[config.mk]
export PLATFORM = ihp-sg13g2
export DESIGN_NAME = enet_tx_ctrl
export DESIGN_NICKNAME = d
export VERILOG_FILES = /design/src/rtl/enet_tx_ctrl.sv
export SDC_FILE = /design/constraint.sdc
export NUM_CORES = 1
export LEC_CHECK = 0
export BUFFER_PORTS_ARGS = -buffer_cell sg13g2_buf_2
export CAP_MARGIN = 40
export CORE_ASPECT_RATIO = 0.7
export CORE_MARGIN = 35
export CORE_UTILIZATION = 47
export DETAILED_ROUTE_END_ITERATION = 10
export SYNTH_ARGS = -nofsm -noshare
export SYNTH_HDL_FRONTEND = slang
export SYNTH_SLANG_ARGS = --single-unit
export TNS_END_PERCENT = 5
[constraint.sdc]
create_clock -name clk_20mhz -period 1.6 [get_ports clk_20mhz]
set_input_delay 0.32 -clock clk_20mhz [delete_from_list [all_inputs] [get_ports clk_20mhz]]
set_output_delay 0.32 -clock clk_20mhz [all_outputs]
set_load 0.02 [all_outputs]
[src/rtl/enet_tx_ctrl.sv]
// 10BASE-T frame transmit sequencer: preamble, SFD, payload, optional pad, CRC-32 FCS, IFG.
// Define ENET_TX_PAD_EN to zero-pad short frames up to MIN_PAYLOAD bytes before the FCS.
module enet_tx_ctrl #(
    parameter int unsigned IFG_CYCLES  = 192,
    parameter int unsigned MIN_PAYLOAD = 60
) (
    input  logic       clk_20mhz,
    input  logic       rst_ni,
    input  logic [7:0] tx_data,
    input  logic       tx_valid,
    input  logic       tx_last,
    output logic       tx_ready,
    input  logic       pls_busy,
    output logic       data_enable,
    output logic       txd_out,
    output logic       tx_active,
    output logic       tx_done,
    output logic       tx_err
);

    localparam int unsigned IfgW    = (IFG_CYCLES > 1) ? $clog2(IFG_CYCLES) : 1;
    localparam logic [31:0] CrcPoly = 32'hEDB88320;
    localparam logic [7:0]  SfdByte = 8'hD5;
    localparam logic [10:0] CntMax  = 11'h7FF;
`ifdef ENET_TX_PAD_EN
    localparam bit PadEn = 1'b1;
`else
    localparam bit PadEn = 1'b0;
`endif

    typedef enum logic [2:0] {
        StIdle, StPre, StSfd, StData, StPad, StFcs, StIfg
    } state_e;

    state_e          r_state, w_state_d;
    logic            r_phase, w_phase_d;
    logic [5:0]      r_bit_cnt, w_bit_cnt_d;
    logic [7:0]      r_shift, w_shift_d;
    logic [31:0]     r_crc, w_crc_d;
    logic [31:0]     r_fcs, w_fcs_d;
    logic [10:0]     r_byte_cnt, w_byte_cnt_d;
    logic [IfgW-1:0] r_ifg_cnt, w_ifg_cnt_d;
    logic            r_last, w_last_d;
    logic            r_underrun, w_underrun_d;
    logic            r_done, w_done_d;
    logic            r_err, w_err_d;

    logic [31:0] w_crc_step;
    logic [10:0] w_cnt_inc;
    logic        w_below_min;
    logic        w_ready;

    // One reflected CRC step over the bit currently on the wire.
    assign w_crc_step  = {1'b0, r_crc[31:1]} ^ ((r_crc[0] ^ r_shift[0]) ? CrcPoly : 32'h0);
    assign w_cnt_inc   = (r_byte_cnt == CntMax) ? r_byte_cnt : r_byte_cnt + 11'd1;
    assign w_below_min = r_byte_cnt < 11'(MIN_PAYLOAD);

    always_ff @(posedge clk_20mhz or negedge rst_ni) begin
        if (!rst_ni) begin
            r_state    <= StIdle;
            r_phase    <= 1'b0;
            r_bit_cnt  <= '0;
            r_shift    <= '0;
            r_crc      <= 32'hFFFF_FFFF;
            r_fcs      <= '0;
            r_byte_cnt <= '0;
            r_ifg_cnt  <= '0;
            r_last     <= 1'b0;
            r_underrun <= 1'b0;
            r_done     <= 1'b0;
            r_err      <= 1'b0;
        end else begin
            r_state    <= w_state_d;
            r_phase    <= w_phase_d;
            r_bit_cnt  <= w_bit_cnt_d;
            r_shift    <= w_shift_d;
            r_crc      <= w_crc_d;
            r_fcs      <= w_fcs_d;
            r_byte_cnt <= w_byte_cnt_d;
            r_ifg_cnt  <= w_ifg_cnt_d;
            r_last     <= w_last_d;
            r_underrun <= w_underrun_d;
            r_done     <= w_done_d;
            r_err      <= w_err_d;
        end
    end

    always_comb begin
        w_state_d    = r_state;
        w_phase_d    = 1'b0;
        w_bit_cnt_d  = r_bit_cnt;
        w_shift_d    = r_shift;
        w_crc_d      = r_crc;
        w_fcs_d      = r_fcs;
        w_byte_cnt_d = r_byte_cnt;
        w_ifg_cnt_d  = r_ifg_cnt;
        w_last_d     = r_last;
        w_underrun_d = r_underrun;
        w_done_d     = 1'b0;
        w_err_d      = 1'b0;
        w_ready      = 1'b0;

        unique case (r_state)
            StIdle: begin
                w_byte_cnt_d = '0;
                w_crc_d      = 32'hFFFF_FFFF;
                w_bit_cnt_d  = '0;
                w_last_d     = 1'b0;
                w_underrun_d = 1'b0;
                if (tx_valid && !pls_busy && (r_ifg_cnt == '0)) begin
                    w_state_d = StPre;
                end
            end
            StPre: begin
                w_phase_d = ~r_phase;
                if (r_phase) begin
                    w_bit_cnt_d = r_bit_cnt + 6'd1;
                    if (r_bit_cnt == 6'd55) begin
                        w_bit_cnt_d = '0;
                        w_shift_d   = SfdByte;
                        w_state_d   = StSfd;
                    end
                end
            end
            StSfd, StData: begin
                w_phase_d = ~r_phase;
                if (r_phase) begin
                    w_shift_d   = {1'b0, r_shift[7:1]};
                    w_bit_cnt_d = r_bit_cnt + 6'd1;
                    if (r_state == StData) begin
                        w_crc_d = w_crc_step;
                    end
                    if (r_bit_cnt == 6'd7) begin
                        w_bit_cnt_d = '0;
                        if (r_state == StData && r_last) begin
                            if (PadEn && w_below_min) begin
                                w_shift_d    = '0;
                                w_byte_cnt_d = w_cnt_inc;
                                w_state_d    = StPad;
                            end else begin
                                w_fcs_d   = ~w_crc_step;
                                w_state_d = StFcs;
                            end
                        end else begin
                            w_ready = 1'b1;
                            if (tx_valid) begin
                                w_shift_d    = tx_data;
                                w_last_d     = tx_last;
                                w_byte_cnt_d = w_cnt_inc;
                                w_state_d    = StData;
                            end else begin
                                // Underrun: send the raw register so the receiver sees a bad FCS.
                                w_fcs_d      = (r_state == StData) ? w_crc_step : r_crc;
                                w_underrun_d = 1'b1;
                                w_state_d    = StFcs;
                            end
                        end
                    end
                end
            end
`ifdef ENET_TX_PAD_EN
            StPad: begin
                w_phase_d = ~r_phase;
                if (r_phase) begin
                    w_shift_d   = {1'b0, r_shift[7:1]};
                    w_bit_cnt_d = r_bit_cnt + 6'd1;
                    w_crc_d     = w_crc_step;
                    if (r_bit_cnt == 6'd7) begin
                        w_bit_cnt_d = '0;
                        if (w_below_min) begin
                            w_shift_d    = '0;
                            w_byte_cnt_d = w_cnt_inc;
                        end else begin
                            w_fcs_d   = ~w_crc_step;
                            w_state_d = StFcs;
                        end
                    end
                end
            end
`endif
            StFcs: begin
                w_phase_d = ~r_phase;
                if (r_phase) begin
                    w_fcs_d     = {1'b0, r_fcs[31:1]};
                    w_bit_cnt_d = r_bit_cnt + 6'd1;
                    if (r_bit_cnt == 6'd31) begin
                        w_bit_cnt_d = '0;
                        w_phase_d   = 1'b0;
                        w_ifg_cnt_d = IfgW'(IFG_CYCLES - 1);
                        w_done_d    = ~r_underrun;
                        w_err_d     = r_underrun;
                        w_state_d   = StIfg;
                    end
                end
            end
            StIfg: begin
                if (r_ifg_cnt == '0) begin
                    w_state_d = StIdle;
                end else begin
                    w_ifg_cnt_d = r_ifg_cnt - IfgW'(1);
                end
            end
            default: w_state_d = StIdle;
        endcase
    end

    always_comb begin
        txd_out = 1'b0;
        unique case (r_state)
            StPre:                txd_out = ~r_bit_cnt[0];
            StSfd, StData, StPad: txd_out = r_shift[0];
            StFcs:                txd_out = r_fcs[0];
            default:              txd_out = 1'b0;
        endcase
    end

    assign data_enable = (r_state == StPre) || (r_state == StSfd) || (r_state == StData) ||
                         (r_state == StPad) || (r_state == StFcs);
    assign tx_ready    = w_ready;
    assign tx_active   = (r_state != StIdle);
    assign tx_done     = r_done;
    assign tx_err      = r_err;

endmodule

# Yosys cells after proc, flatten, opt, wreduce, memory -nomap -nowiden

Cells that the tools add are included.

Add/subtract/negate cells: 2
Eq/ne operators: 22
Mux-type cells: 63
Bitwise gates (word level): 6
Reductions and logical operators: 27

Operator list:

| cell                                                                  | number |
|---|---|
| 32-bit 2-to-1 mux                                                     | 8 |
| 32-bit case mux with 2 select lines                                   | 2 |
| 8-bit 2-to-1 mux                                                      | 9 |
| 6-bit 2-to-1 mux                                                      | 6 |
| 32-bit NOT                                                            | 1 |
| 8-bit case mux with 2 select lines                                    | 2 |
| 31-bit by 32-bit bitwise XOR with 32-bit output                       | 1 |
| 3-bit 2-to-1 mux                                                      | 10 |
| 2-bit != test, second input constant                                  | 12 |
| 6-bit case mux with 4 select lines                                    | 1 |
| 1-bit 2-to-1 mux                                                      | 20 |
| 3-bit case mux with 5 select lines                                    | 1 |
| 5-bit AND reduction                                                   | 3 |
| 4-bit AND reduction                                                   | 3 |
| 3-bit equality test, second input constant                            | 3 |
| 8-bit zero test                                                       | 1 |
| 8-bit AND reduction                                                   | 1 |
| 2-bit nonzero test                                                    | 4 |
| 8-bit by 1-bit subtractor with 8-bit output, second input constant    | 1 |
| 6-bit by 1-bit adder with 6-bit output, second input constant         | 1 |
| 3-bit by 2-bit equality test with 1-bit output, second input constant | 2 |
| 6-bit by 3-bit equality test with 1-bit output, second input constant | 1 |
| 6-bit by 5-bit equality test with 1-bit output, second input constant | 1 |
| 6-bit equality test, second input constant                            | 1 |
| 15 further kinds                                                      | 25 |

Register bits after elaboration: 94
Input port bits: 13
Output and inout bits: 6
Logic and storage cells: 131

# Longest topological paths before layout

Gate-level depths: netlist of the first run.

Depth after elaboration: 9
Depth in mapped cells: 10
Gate-level depth less buffers: 5

# Worst setup path before layout of the first run

No wires, ideal clock.

Path type: register to output
Start: register r_state[1]
End: output tx_ready
Data arrival time: 0.918 ns
Data required time: 1.280 ns
Path slack: 0.362 ns
Stages on the path, launching flop included: 8
Cells stage by stage: dfrbpq_1 > buf_4 > nor2b_2 > and2_1 > buf_2 > buf_4 > a21oi_1 > and2_1

Word-level cells in the longest chain between the ends: 6
Elaborated cells on any way between the ends: 8
Classes of those cells: eq/ne: 2; mux: 4; reduce/logical: 2

RTL lines:

| element                                        | RTL line | RTL |
|---|---|---|
| from (decl)                                    | 35       | `state_e r_state, w_state_d;` |
| from (signal assigned)                         | 60       | `r_state <= StIdle;` |
| from (signal assigned)                         | 73       | `r_state <= w_state_d;` |
| 3-bit by 2-bit equality test with 1-bit output | 103, 135 |  |
| 1-bit logical AND                              | 135      | `if (r_state == StData && r_last) begin` |
| 1-bit 2-to-1 mux                               | 135      |  |
| 1-bit 2-to-1 mux                               | 133      | `if (r_bit_cnt == 6'd7) begin` |
| 1-bit 2-to-1 mux                               | 127      | `if (r_phase) begin` |
| 1-bit 2-to-1 mux (*)                           | 103      | `unique case (r_state)` |
| to (decl)                                      | 12       | `output logic tx_ready,` |

Mark *: on every way between the ends. The rest lies on a longest branch, timed or not.

# Final worst setup path of the first run

Start: register r_bit_cnt[0]
End: output tx_ready

Word-level cells in the longest chain between the ends: 4

RTL lines:

| element                                        | RTL line | RTL |
|---|---|---|
| from (decl)                                    | 37       | `logic [5:0] r_bit_cnt, w_bit_cnt_d;` |
| from (signal assigned)                         | 75       | `r_bit_cnt <= w_bit_cnt_d;` |
| 6-bit by 3-bit equality test with 1-bit output | 133      |  |
| 1-bit 2-to-1 mux                               | 133      |  |
| 1-bit 2-to-1 mux                               | 127      |  |
| 1-bit 2-to-1 mux                               | 103      |  |

No other way between the ends.

==> results of run 1 <==
==> cells in the final DEF, fill, tap and decap left out, types with 4 or more instances in the layout <==
cell type  synthesis  layout
a21o_1             7       7
nor2_1            17      16
a22oi_1           39      39
mux2_1            19      19
buf_16             0      16
a221oi_1          20      20
o21ai_1           74      74
or2_1              4       4
nand3b_1           4       4
nand3_1           12      12
nor3_1             7       7
nor2b_1            4       4
buf_2             17      23
dfrbpq_1          94      90
xnor2_1           29      29
dfrbpq_2           0       4
a21oi_1           24      23
buf_1             16      81
inv_1             51      53
and2_1            22      21
buf_8             10       6
xor2_1            33      33
nand2_1           67      67
==> power by group through the flow <==
| stage | clock [uW] | combinational (uW) | sequential, uW |
|---|---|---|---|
| 6_report | 2190 | 2740 | 4620 |
| 5_1_grt | 2300 | 3060 | 4680 |
| 4_1_cts | 2220 | 2680 | 4610 |
| 3_5_place_dp | 0 | 2660 | 4630 |
| 3_3_place_gp | 0 | 2590 | 4610 |
| 2_1_floorplan | 0 | 2220 | 4490 |
==> final timing paths <==
path | slack (ns) | to | from
hold reg to reg | 0.28 | tx_done$_DFF_PN0_ | r_underrun$_DFFE_PN0P_
setup reg to reg | 0.15 | r_fcs[20]$_DFFE_PN0P_ | r_state[2]$_DFFE_PN0P_
hold / removal | 0.19 | r_last$_DFFE_PN0P_ | tx_last
setup / recovery | 0.05 | tx_ready | r_bit_cnt[0]$_DFFE_PN0P_
max in group asynchronous | 0.80 | r_crc[31]$_DFFE_PN1P_ | rst_ni
min in group asynchronous | 0.44 | r_fcs[6]$_DFFE_PN0P_ | rst_ni
==> worst register-to-register path, delay by kind of cell (launching register included) <==
kind	cells	stage delay, ns
buf+inv	4	0.59
simple gates	2	0.30
flops	1	0.21
compound gates	2	0.20
==> stage by stage <==
step / utilization, % / setup slack (ns) / cells / setup TNS (ns)
after floorplan: - / 0.3617 / 603 / 0
after global routing: 53.89 / -0.04073 / 678 / -0.06202
final: 53.89 / 0.04590 / 678 / 0
after CTS: 53.48 / -0.01729 / 675 / -0.01729
after global placement: 49.70 / 0.2385 / 656 / 0
after detailed placement: 49.70 / 0.1823 / 656 / 0
==> what timing repair did <==
action | in CTS | in global routing
setup buffers | 0 | 3
resized for setup | 3 | 11
endpoints found under the setup margin | 2 | 4
pin swaps | 1 | 5
==> logic make-up (layout without fill, tap and decap cells) <==
kind of cell | after synthesis | count (layout) | share of synthesized area [%]
buffers and inverters | 107 | 182 | 9.781
DFF | 94 | 94 | 46.66
xor gates and xnor gates | 62 | 62 | 9.119
AOI/OAI and AO/OA | 165 | 165 | 17.29
and+or+nand+nor | 156 | 156 | 13.66
muxes | 19 | 19 | 3.493
==> registers in the layout, indices dropped and copies added (netlist names) <==
name        cells
r_ifg_cnt       8
r_last          1
r_bit_cnt       6
r_underrun      1
tx_err          1
r_fcs          32
r_state         3
r_phase         1
r_shift         8
tx_done         1
r_crc          32
==> metal layers <==
layer | vias up | global-route usage, % | wire length [um]
Metal1 | 2266 | - | -
Metal2 | 1976 | 10.97 | 8487
Metal3 | 60 | 8.821 | 8172
Metal5 | - | 0 | 0
Metal4 | 0 | 0 | 195
==> area by class of cell <==
type | instances | area, um2 | area share, %
Sequential cell | 94 | 4612 | 42.27
Inverter | 52 | 284.9 | 2.611
Clock buffer | 17 | 749.3 | 6.867
Clock inverter | 2 | 10.89 | 0.09977
Multi-Input combinational cell | 402 | 4311 | 39.51
Timing Repair Buffer | 111 | 943.5 | 8.646
==> flow_metrics.py, run 1 <==
metrics = {
    "status": {
        "status": "complete, but fails checks",
        "violations": "max-fanout violations",
    },
    "placement": {
        "gp_congestion": 0.4673,
        "place_area_um2": 10060,
        "dp_hpwl_um": 12740,
        "portBuffers": 18,
    },
    "synth": {
        "yosys-top-cells-area": "dfrbpq_1 (47%), o21ai_1 (6.8%), nand2_1 (4.9%), xor2_1 (4.9%), a22oi_1 (4.3%)",
        "synth_cell_types": 33,
        "yosys_register_bits": 94,
        "yosysMostFrequentCell": "dfrbpq_1",
        "syn_area_per_cell_um2": 16.37,
        "netlist.area_leader.share_pct": 46.66,
        "ys_seq_area_share_pct": 46.66,
        "synth_nets": 616,
        "ys_top_cells_by_count": "dfrbpq_1 (94), o21ai_1 (74), nand2_1 (67), inv_1 (51), a22oi_1 (39)",
        "synthCells": 603,
        "ys.flop_type": "dfrbpq_1",
        "syn-cell-area_um2": 9870,
        "yosys.area.top_type": "dfrbpq_1",
        "synth_warnings": 1,
    },
    "cts": {
        "clock_latency_ns": 0.30,
        "h-tree-depth": 4,
        "path_clk_slew_ns": 0.03,
        "clock-sinks": 94,
        "cts_max_path_buffers": 2,
        "clockRootBuffer": "buf_8",
        "cts_hold_buf": 0,
        "cts_tree": "built",
        "cts_buffers": 17,
    },
    "cells_and_area": {
        "finalInstanceArea_um2": 10910,
        "drive_gt1_share_pct": 8.997,
        "antennaDiodeCount": 0,
        "layout.nets": 691,
        "fillCellCount": 1106,
        "syn_to_final_growth_pct": 10.55,
    },
    "sta": {
        "worst_pin_slew_ns": 0.3984,
        "hold_viol_final": 0,
        "fin_crit_sh_pct": 97.13,
        "rsz0062_at_grt": "yes",
        "skew_ns": 0.005265,
        "period_minus_slack_ns": 1.554,
        "whs_ns": 0.1934,
        "fmax_mhz": 643.5,
        "setup_viol": 0,
        "final_max_slew_viol_count": 0,
        "drv_fanout": 1,
        "slew_headroom_pct": 84.11,
    },
    "global_route": {
        "grt_start_max_net_pins": 17,
        "grt_pass1_wl_um": 27410,
        "grt.overflow.total": 0,
        "grt_pass1_vias": 4480,
        "antenna_found_initial": 0,
        "gr-usage-all-layers_pct": 4.901,
    },
    "setup_path": {
        "worst-r2r-cell-count": 8,
        "arrival_ns": 1.23,
        "cp-start-kind": "flop",
        "crit_type": "reg -> out",
        "crit_chain": "nand3_1 -> or4_1 -> a21oi_2 -> and2_1 -> buf_8",
        "worst-path-stages": 5,
        "path_buf_inv": 1,
        "cpMaxStageDelayCell": "or4_1",
        "slowest_delay_ns": 0.30,
        "cp_max_fo": 6,
        "required_ns": 1.28,
        "crit_family": "simple AND/OR/NAND/NOR gates",
        "cp-end-kind": "primary output",
    },
    "route": {
        "vias": 4302,
        "ant_nets": 0,
        "dr.pass1.iters": 4,
        "routed_wl_um": 16850,
        "drc": 0,
        "drtIter0Drc": 182,
        "viasPerCell": 6.345,
        "wl_per_cell_um": 24.86,
    },
    "power_and_ir_drop": {
        "p_leak_uw": 0.6535,
        "clock_power_share_pct": 22.9,
        "p_seq_share_pct": 48.4,
        "p_sw_uw": 2610,
        "powerDensity_nw_per_um2": 874.8,
        "combinationalPowerShare_pct": 28.7,
        "internal_power_uw": 6934,
        "total_power_uw": 9545,
        "peakVddDrop_uv": 17590,
        "netSwitchingFraction_pct": 27.35,
    },
    "floorplan": {
        "die_area_um2": 46510,
        "nWellTaps": 0,
        "die_h_um": 191.2,
        "die_w_um": 243.2,
        "core_area_um2": 20250,
        "io_pins": 19,
        "start_util_pct": 48.75,
        "fp-row-count": 31,
    },
    "hold_path": {
        "hold_class": "in -> reg",
        "min_path_cells": 3,
    },
    "job": {
        "maxCapViolCount": 0,
    },
}
(Power assumes the default switching activity.)
==> run 2: changes to the inputs <==
PLACE_DENSITY_LB_ADDON = 0.3   (was default)
RECOVER_POWER = 100   (was default)
==> flow_metrics.py, run 2 (synthesized netlist as in run 1, its figures left out) <==
metrics = {
    "route": {
        "wl_per_cell_um": 25.16,
        "routed_wl_um": 17340,
        "ant_nets": 0,
        "viasPerCell": 6.283,
        "drc": 0,
        "drtIter0Drc": 198,
        "wl_metal3_um": 8187,
        "wl_metal2_um": 8762,
        "dr.pass1.iters": 4,
        "vias": 4329,
        "wl_metal4_um": 387,
    },
    "sta": {
        "slew_headroom_pct": 80.48,
        "rsz0062_at_grt": "yes",
        "whs_ns": 0.1886,
        "final_max_slew_viol_count": 0,
        "fin_crit_sh_pct": 97.27,
        "drv_fanout": 1,
        "period_minus_slack_ns": 1.556,
        "skew_ns": 0.004017,
        "setup_slack_ns": 0.04372,
        "setup_viol": 0,
        "hold_viol_final": 0,
        "worst_pin_slew_ns": 0.4893,
        "fmax_mhz": 642.6,
    },
    "setup_path": {
        "timing.rr.start": "r_state[2]$_DFFE_PN0P_",
        "crit_family": "simple AND/OR/NAND/NOR gates",
        "cpMaxStageDelayCell": "or4_1",
        "r2r_end": "r_bit_cnt[5]$_DFFE_PN0P_",
        "cp_max_fo": 6,
        "reg2reg_slack_ns": 0.14,
        "crit_chain": "nand3_1 -> or4_1 -> a21oi_2 -> and2_1 -> buf_8",
        "cp-start-kind": "flop",
        "slowest_delay_ns": 0.28,
        "path_buf_inv": 1,
        "arrival_ns": 1.24,
        "worst-r2r-cell-count": 7,
        "cp-end-kind": "primary output",
        "required_ns": 1.28,
        "critPathLaunch": "r_bit_cnt[0]$_DFFE_PN0P_",
        "crit_type": "reg -> out",
    },
    "floorplan": {
        "die_area_um2": 46510,
        "start_util_pct": 48.75,
        "io_pins": 19,
        "core_area_um2": 20250,
        "fp-row-count": 31,
        "die_h_um": 191.2,
        "nWellTaps": 0,
        "die_w_um": 243.2,
    },
    "power_and_ir_drop": {
        "p_leak_uw": 0.6469,
        "powerDensity_nw_per_um2": 875.7,
        "total_power_uw": 9614,
        "peakVddDrop_uv": 17020,
    },
    "cts": {
        "cts_hold_buf": 0,
        "clock-sinks": 94,
        "path_clk_slew_ns": 0.03,
        "clockRootBuffer": "buf_8",
        "cts_max_path_buffers": 2,
        "cts_buffers": 17,
        "clock_latency_ns": 0.30,
        "h-tree-depth": 4,
        "cts_tree": "built",
    },
    "global_route": {
        "gr-usage-all-layers_pct": 5.037,
        "grt.overflow.total": 0,
        "grt_start_max_net_pins": 17,
        "grt_pass1_wl_um": 27640,
        "antenna_found_initial": 0,
        "grt_pass1_vias": 4423,
    },
    "placement": {
        "gp_congestion": 0.4599,
        "place_area_um2": 10150,
        "portBuffers": 18,
        "pre_cts_ws_ns": 0.1772,
        "place_inst": 661,
        "dp_hpwl_um": 13090,
    },
    "status": {
        "violations": "max-fanout violations",
        "status": "complete, but fails checks",
    },
    "cells_and_area": {
        "final_cell_count_no_fill": 689,
        "drive_gt1_share_pct": 8.708,
        "reg_top3": "r_crc (32), r_fcs (32)",
        "antennaDiodeCount": 0,
        "finalInstanceArea_um2": 10980,
        "layout.cells.most_common_list": "buf_1 (92), dfrbpq_1 (91), o21ai_1 (74), nand2_1 (67), inv_1 (52)",
        "syn_to_final_growth_pct": 11.23,
        "layout.nets": 702,
        "final_common_cell": "buf_1",
    },
    "hold_path": {
        "hold_class": "in -> reg",
        "hold_start": "tx_last",
        "min_delay_worst_endpoint": "r_last$_DFFE_PN0P_",
        "min_path_cells": 3,
    },
    "job": {
        "maxCapViolCount": 0,
    },
}
-- run 2: what timing repair did --
action                                  CTS  global route
setup buffers                             0             9
endpoints found under the setup margin    4             4
resized for setup                         5            11
pin swaps                                 2             6
-- run 2: worst max path at each step --
stage | depth (start not counted) | slack, ns | endpoint
finish | 5 | 0.04 | tx_ready
floorplan | 7 | 0.36 | tx_ready
global placement | 6 | 0.20 | tx_ready
CTS | 6 | -0.04 | txd_out
detailed placement | 6 | 0.18 | tx_ready
global route | 6 | -0.02 | txd_out
-- run 2: layer usage --
| layer | global-route usage (%) | share of wire (%) | up-vias |
|---|---|---|---|
| Metal1 | - | - | 2292 |
| Metal2 | 11.58 | 51 | 1976 |
| Metal3 | 8.821 | 47 | 61 |
| Metal4 | 0 | 2.2 | 0 |
| Metal5 | 0 | 0 | - |
-- run 2: power breakdown --
| group | total, uW | internal, uW | switching, uW |
|---|---|---|---|
| combinational | 2790 | 1230 | 1560 |
| sequential | 4610 | 4240 | 373 |
| clock | 2220 | 1500 | 715 |
-- run 2: metrics by stage --
stage | utilization, % | TNS (ns)
global route | 54.22 | -0.02280
detailed placement | 50.13 | 0
floorplan | - | 0
finish | 54.22 | 0
global placement | 50.13 | 0
CTS | 53.95 | -0.04404
-- run 2: final cells by class --
class,instances,area (um2)
multi-input cells,402,4289
flip-flops and latches,94,4610
clock buffers,17,749.3
repair buffers,122,1032
inverters,52,286.7
fillers,1124,9270
clock inverters,2,10.89
-- run 2: worst reg2reg max path, stage delays in order (launching register included) --
cell      delay (ns)
dfrbpq_2        0.20
buf_2           0.11
buf_1           0.14
or2_1           0.15
a21oi_1         0.21
o21ai_1         0.24
or3_1           0.20
a22oi_1         0.08
==> run 3: changes to the inputs <==
CELL_PAD_IN_SITES_DETAIL_PLACEMENT = 1   (was default)
CELL_PAD_IN_SITES_GLOBAL_PLACEMENT = 2   (was default)
CORE_UTILIZATION = 42   (was 47)
==> flow_metrics.py, run 3 (synthesized netlist as in run 1, its figures left out) <==
metrics = {
    "status": {
        "status": "complete, but fails checks",
        "violations": "max-fanout violations",
    },
    "placement": {
        "dp_hpwl_um": 14390,
        "place_inst": 657,
        "gp_congestion": 0.4604,
        "portBuffers": 18,
        "pre_cts_ws_ns": 0.1491,
    },
    "cts": {
        "cts_max_path_buffers": 2,
        "clock_latency_ns": 0.29,
        "cts_tree": "built",
        "cts_buffers": 17,
        "clockRootBuffer": "buf_8",
        "clock-sinks": 94,
        "h-tree-depth": 4,
        "path_clk_slew_ns": 0.03,
    },
    "route": {
        "dr.pass1.iters": 4,
        "drc": 0,
        "vias": 4324,
        "routed_wl_um": 19030,
        "wl_metal2_um": 9873,
        "wl_per_cell_um": 28.02,
        "drtIter0Drc": 174,
        "ant_nets": 0,
        "wl_metal4_um": 180,
        "viasPerCell": 6.368,
        "wl_metal3_um": 8973,
    },
    "setup_path": {
        "crit_type": "reg -> out",
        "required_ns": 1.28,
        "cp-start-kind": "flop",
        "cp_max_fo": 8,
        "cp-end-kind": "primary output",
        "arrival_ns": 1.21,
    },
    "floorplan": {
        "core_area_um2": 22810,
        "die_w_um": 253.2,
        "die_area_um2": 50210,
        "start_util_pct": 43.27,
        "io_pins": 19,
        "nWellTaps": 0,
        "die_h_um": 198.3,
        "fp-row-count": 33,
    },
    "sta": {
        "setup_slack_ns": 0.07403,
        "fmax_mhz": 655.3,
        "drv_fanout": 1,
        "setup_viol": 0,
        "final_max_slew_viol_count": 0,
        "rsz0062_at_grt": "yes",
        "tns_ns": 0,
        "hold_viol_final": 0,
        "fin_crit_sh_pct": 95.37,
        "period_minus_slack_ns": 1.526,
        "skew_ns": 0.003645,
        "worst_pin_slew_ns": 0.5114,
        "slew_headroom_pct": 79.61,
    },
    "cells_and_area": {
        "final_common_cell": "dfrbpq_1",
        "syn_to_final_growth_pct": 9.779,
        "layout.cells.most_common_list": "dfrbpq_1 (91), buf_1 (87), o21ai_1 (74), nand2_1 (67), inv_1 (53)",
        "fillCellCount": 1567,
        "layout.nets": 692,
        "drive_gt1_share_pct": 7.806,
        "antennaDiodeCount": 0,
        "reg_top3": "r_crc (32), r_fcs (32)",
        "final_cell_count_no_fill": 679,
    },
    "power_and_ir_drop": {
        "p_leak_uw": 0.7447,
        "peakVddDrop_uv": 9824,
        "powerDensity_nw_per_um2": 885.7,
    },
    "hold_path": {
        "hold_class": "in -> reg",
    },
    "job": {
        "maxCapViolCount": 0,
    },
    "global_route": {
        "grt.overflow.total": 0,
        "antenna_found_initial": 0,
        "grt_pass1_vias": 4781,
        "gr-usage-all-layers_pct": 5.069,
        "grt_use_metal4_pct": 0,
        "metal3_usage_pct": 8.776,
        "grt_start_max_net_pins": 17,
        "grtUsagemetal2_pct": 11.81,
        "grt_pass1_wl_um": 30460,
        "grt.busiest_layer": "Metal2",
    },
}
## run 3: critical path, cell delays in order, from the launching register on
cell,delay (ns)
dfrbpq_2,0.22
buf_2,0.14
nor2b_2,0.14
and2_2,0.14
a21oi_1,0.08
and2_1,0.10
buf_2,0.10
## run 3: layout make-up
class,count,area [um2],area share (%)
clock inverters,2,10.89,0.1005
clock buffers,17,749.3,6.916
repair buffers,112,878.2,8.104
flip-flops and latches,94,4610,42.55
multi-input cells,402,4302,39.70
inverters,52,284.9,2.629
## run 3: routing by layer
metal   vias up  share of wire [%]
Metal1     2274                  -
Metal2     2007                 52
Metal3       43                 47
Metal4        0               0.95
Metal5        -                  0
## run 3: timing repair
item	CTS	global route
gates resized for setup	4	2
hold buffers	0	0
pin swaps	3	1
setup buffers	3	0
endpoints found under the setup margin	2	6
hold endpoints to repair	0	0
## run 3: power by group
part | switching, uW | internal (uW)
Sequential | 368 | 4240
Clock | 714 | 1500
Combinational | 1600 | 1180
## run 3: worst paths after layout
path | start | to | slack [ns] | depth (start not counted)
max | r_state[2]$_DFFE_PN0P_ | tx_ready | 0.07 | 6
min | tx_data[7] | r_shift[7]$_DFFE_PN0P_ | 0.20 | 3
max reg2reg | r_state[2]$_DFFE_PN0P_ | r_fcs[19]$_DFFE_PN0P_ | 0.16 | 8
min reg2reg | r_underrun$_DFFE_PN0P_ | tx_done$_DFF_PN0_ | 0.26 | 1
max in group asynchronous | rst_ni | r_ifg_cnt[0]$_DFFE_PN0P_ | 0.67 | 3
min in group asynchronous | rst_ni | r_fcs[15]$_DFFE_PN0P_ | 0.38 | 1
## run 3: per-stage QoR
step	total power [uW]	util, %	cell area, um2	hold WS, ns
6_report	9598	47.50	10840	0.2027
5_1_grt	10120	47.50	10840	0.1893
4_1_cts	9660	47.55	10850	0.1874
3_5_place_dp	7387	44.09	10060	0.2644
3_3_place_gp	7269	44.09	10060	0.2560
2_1_floorplan	6709	-	9870	0.2375
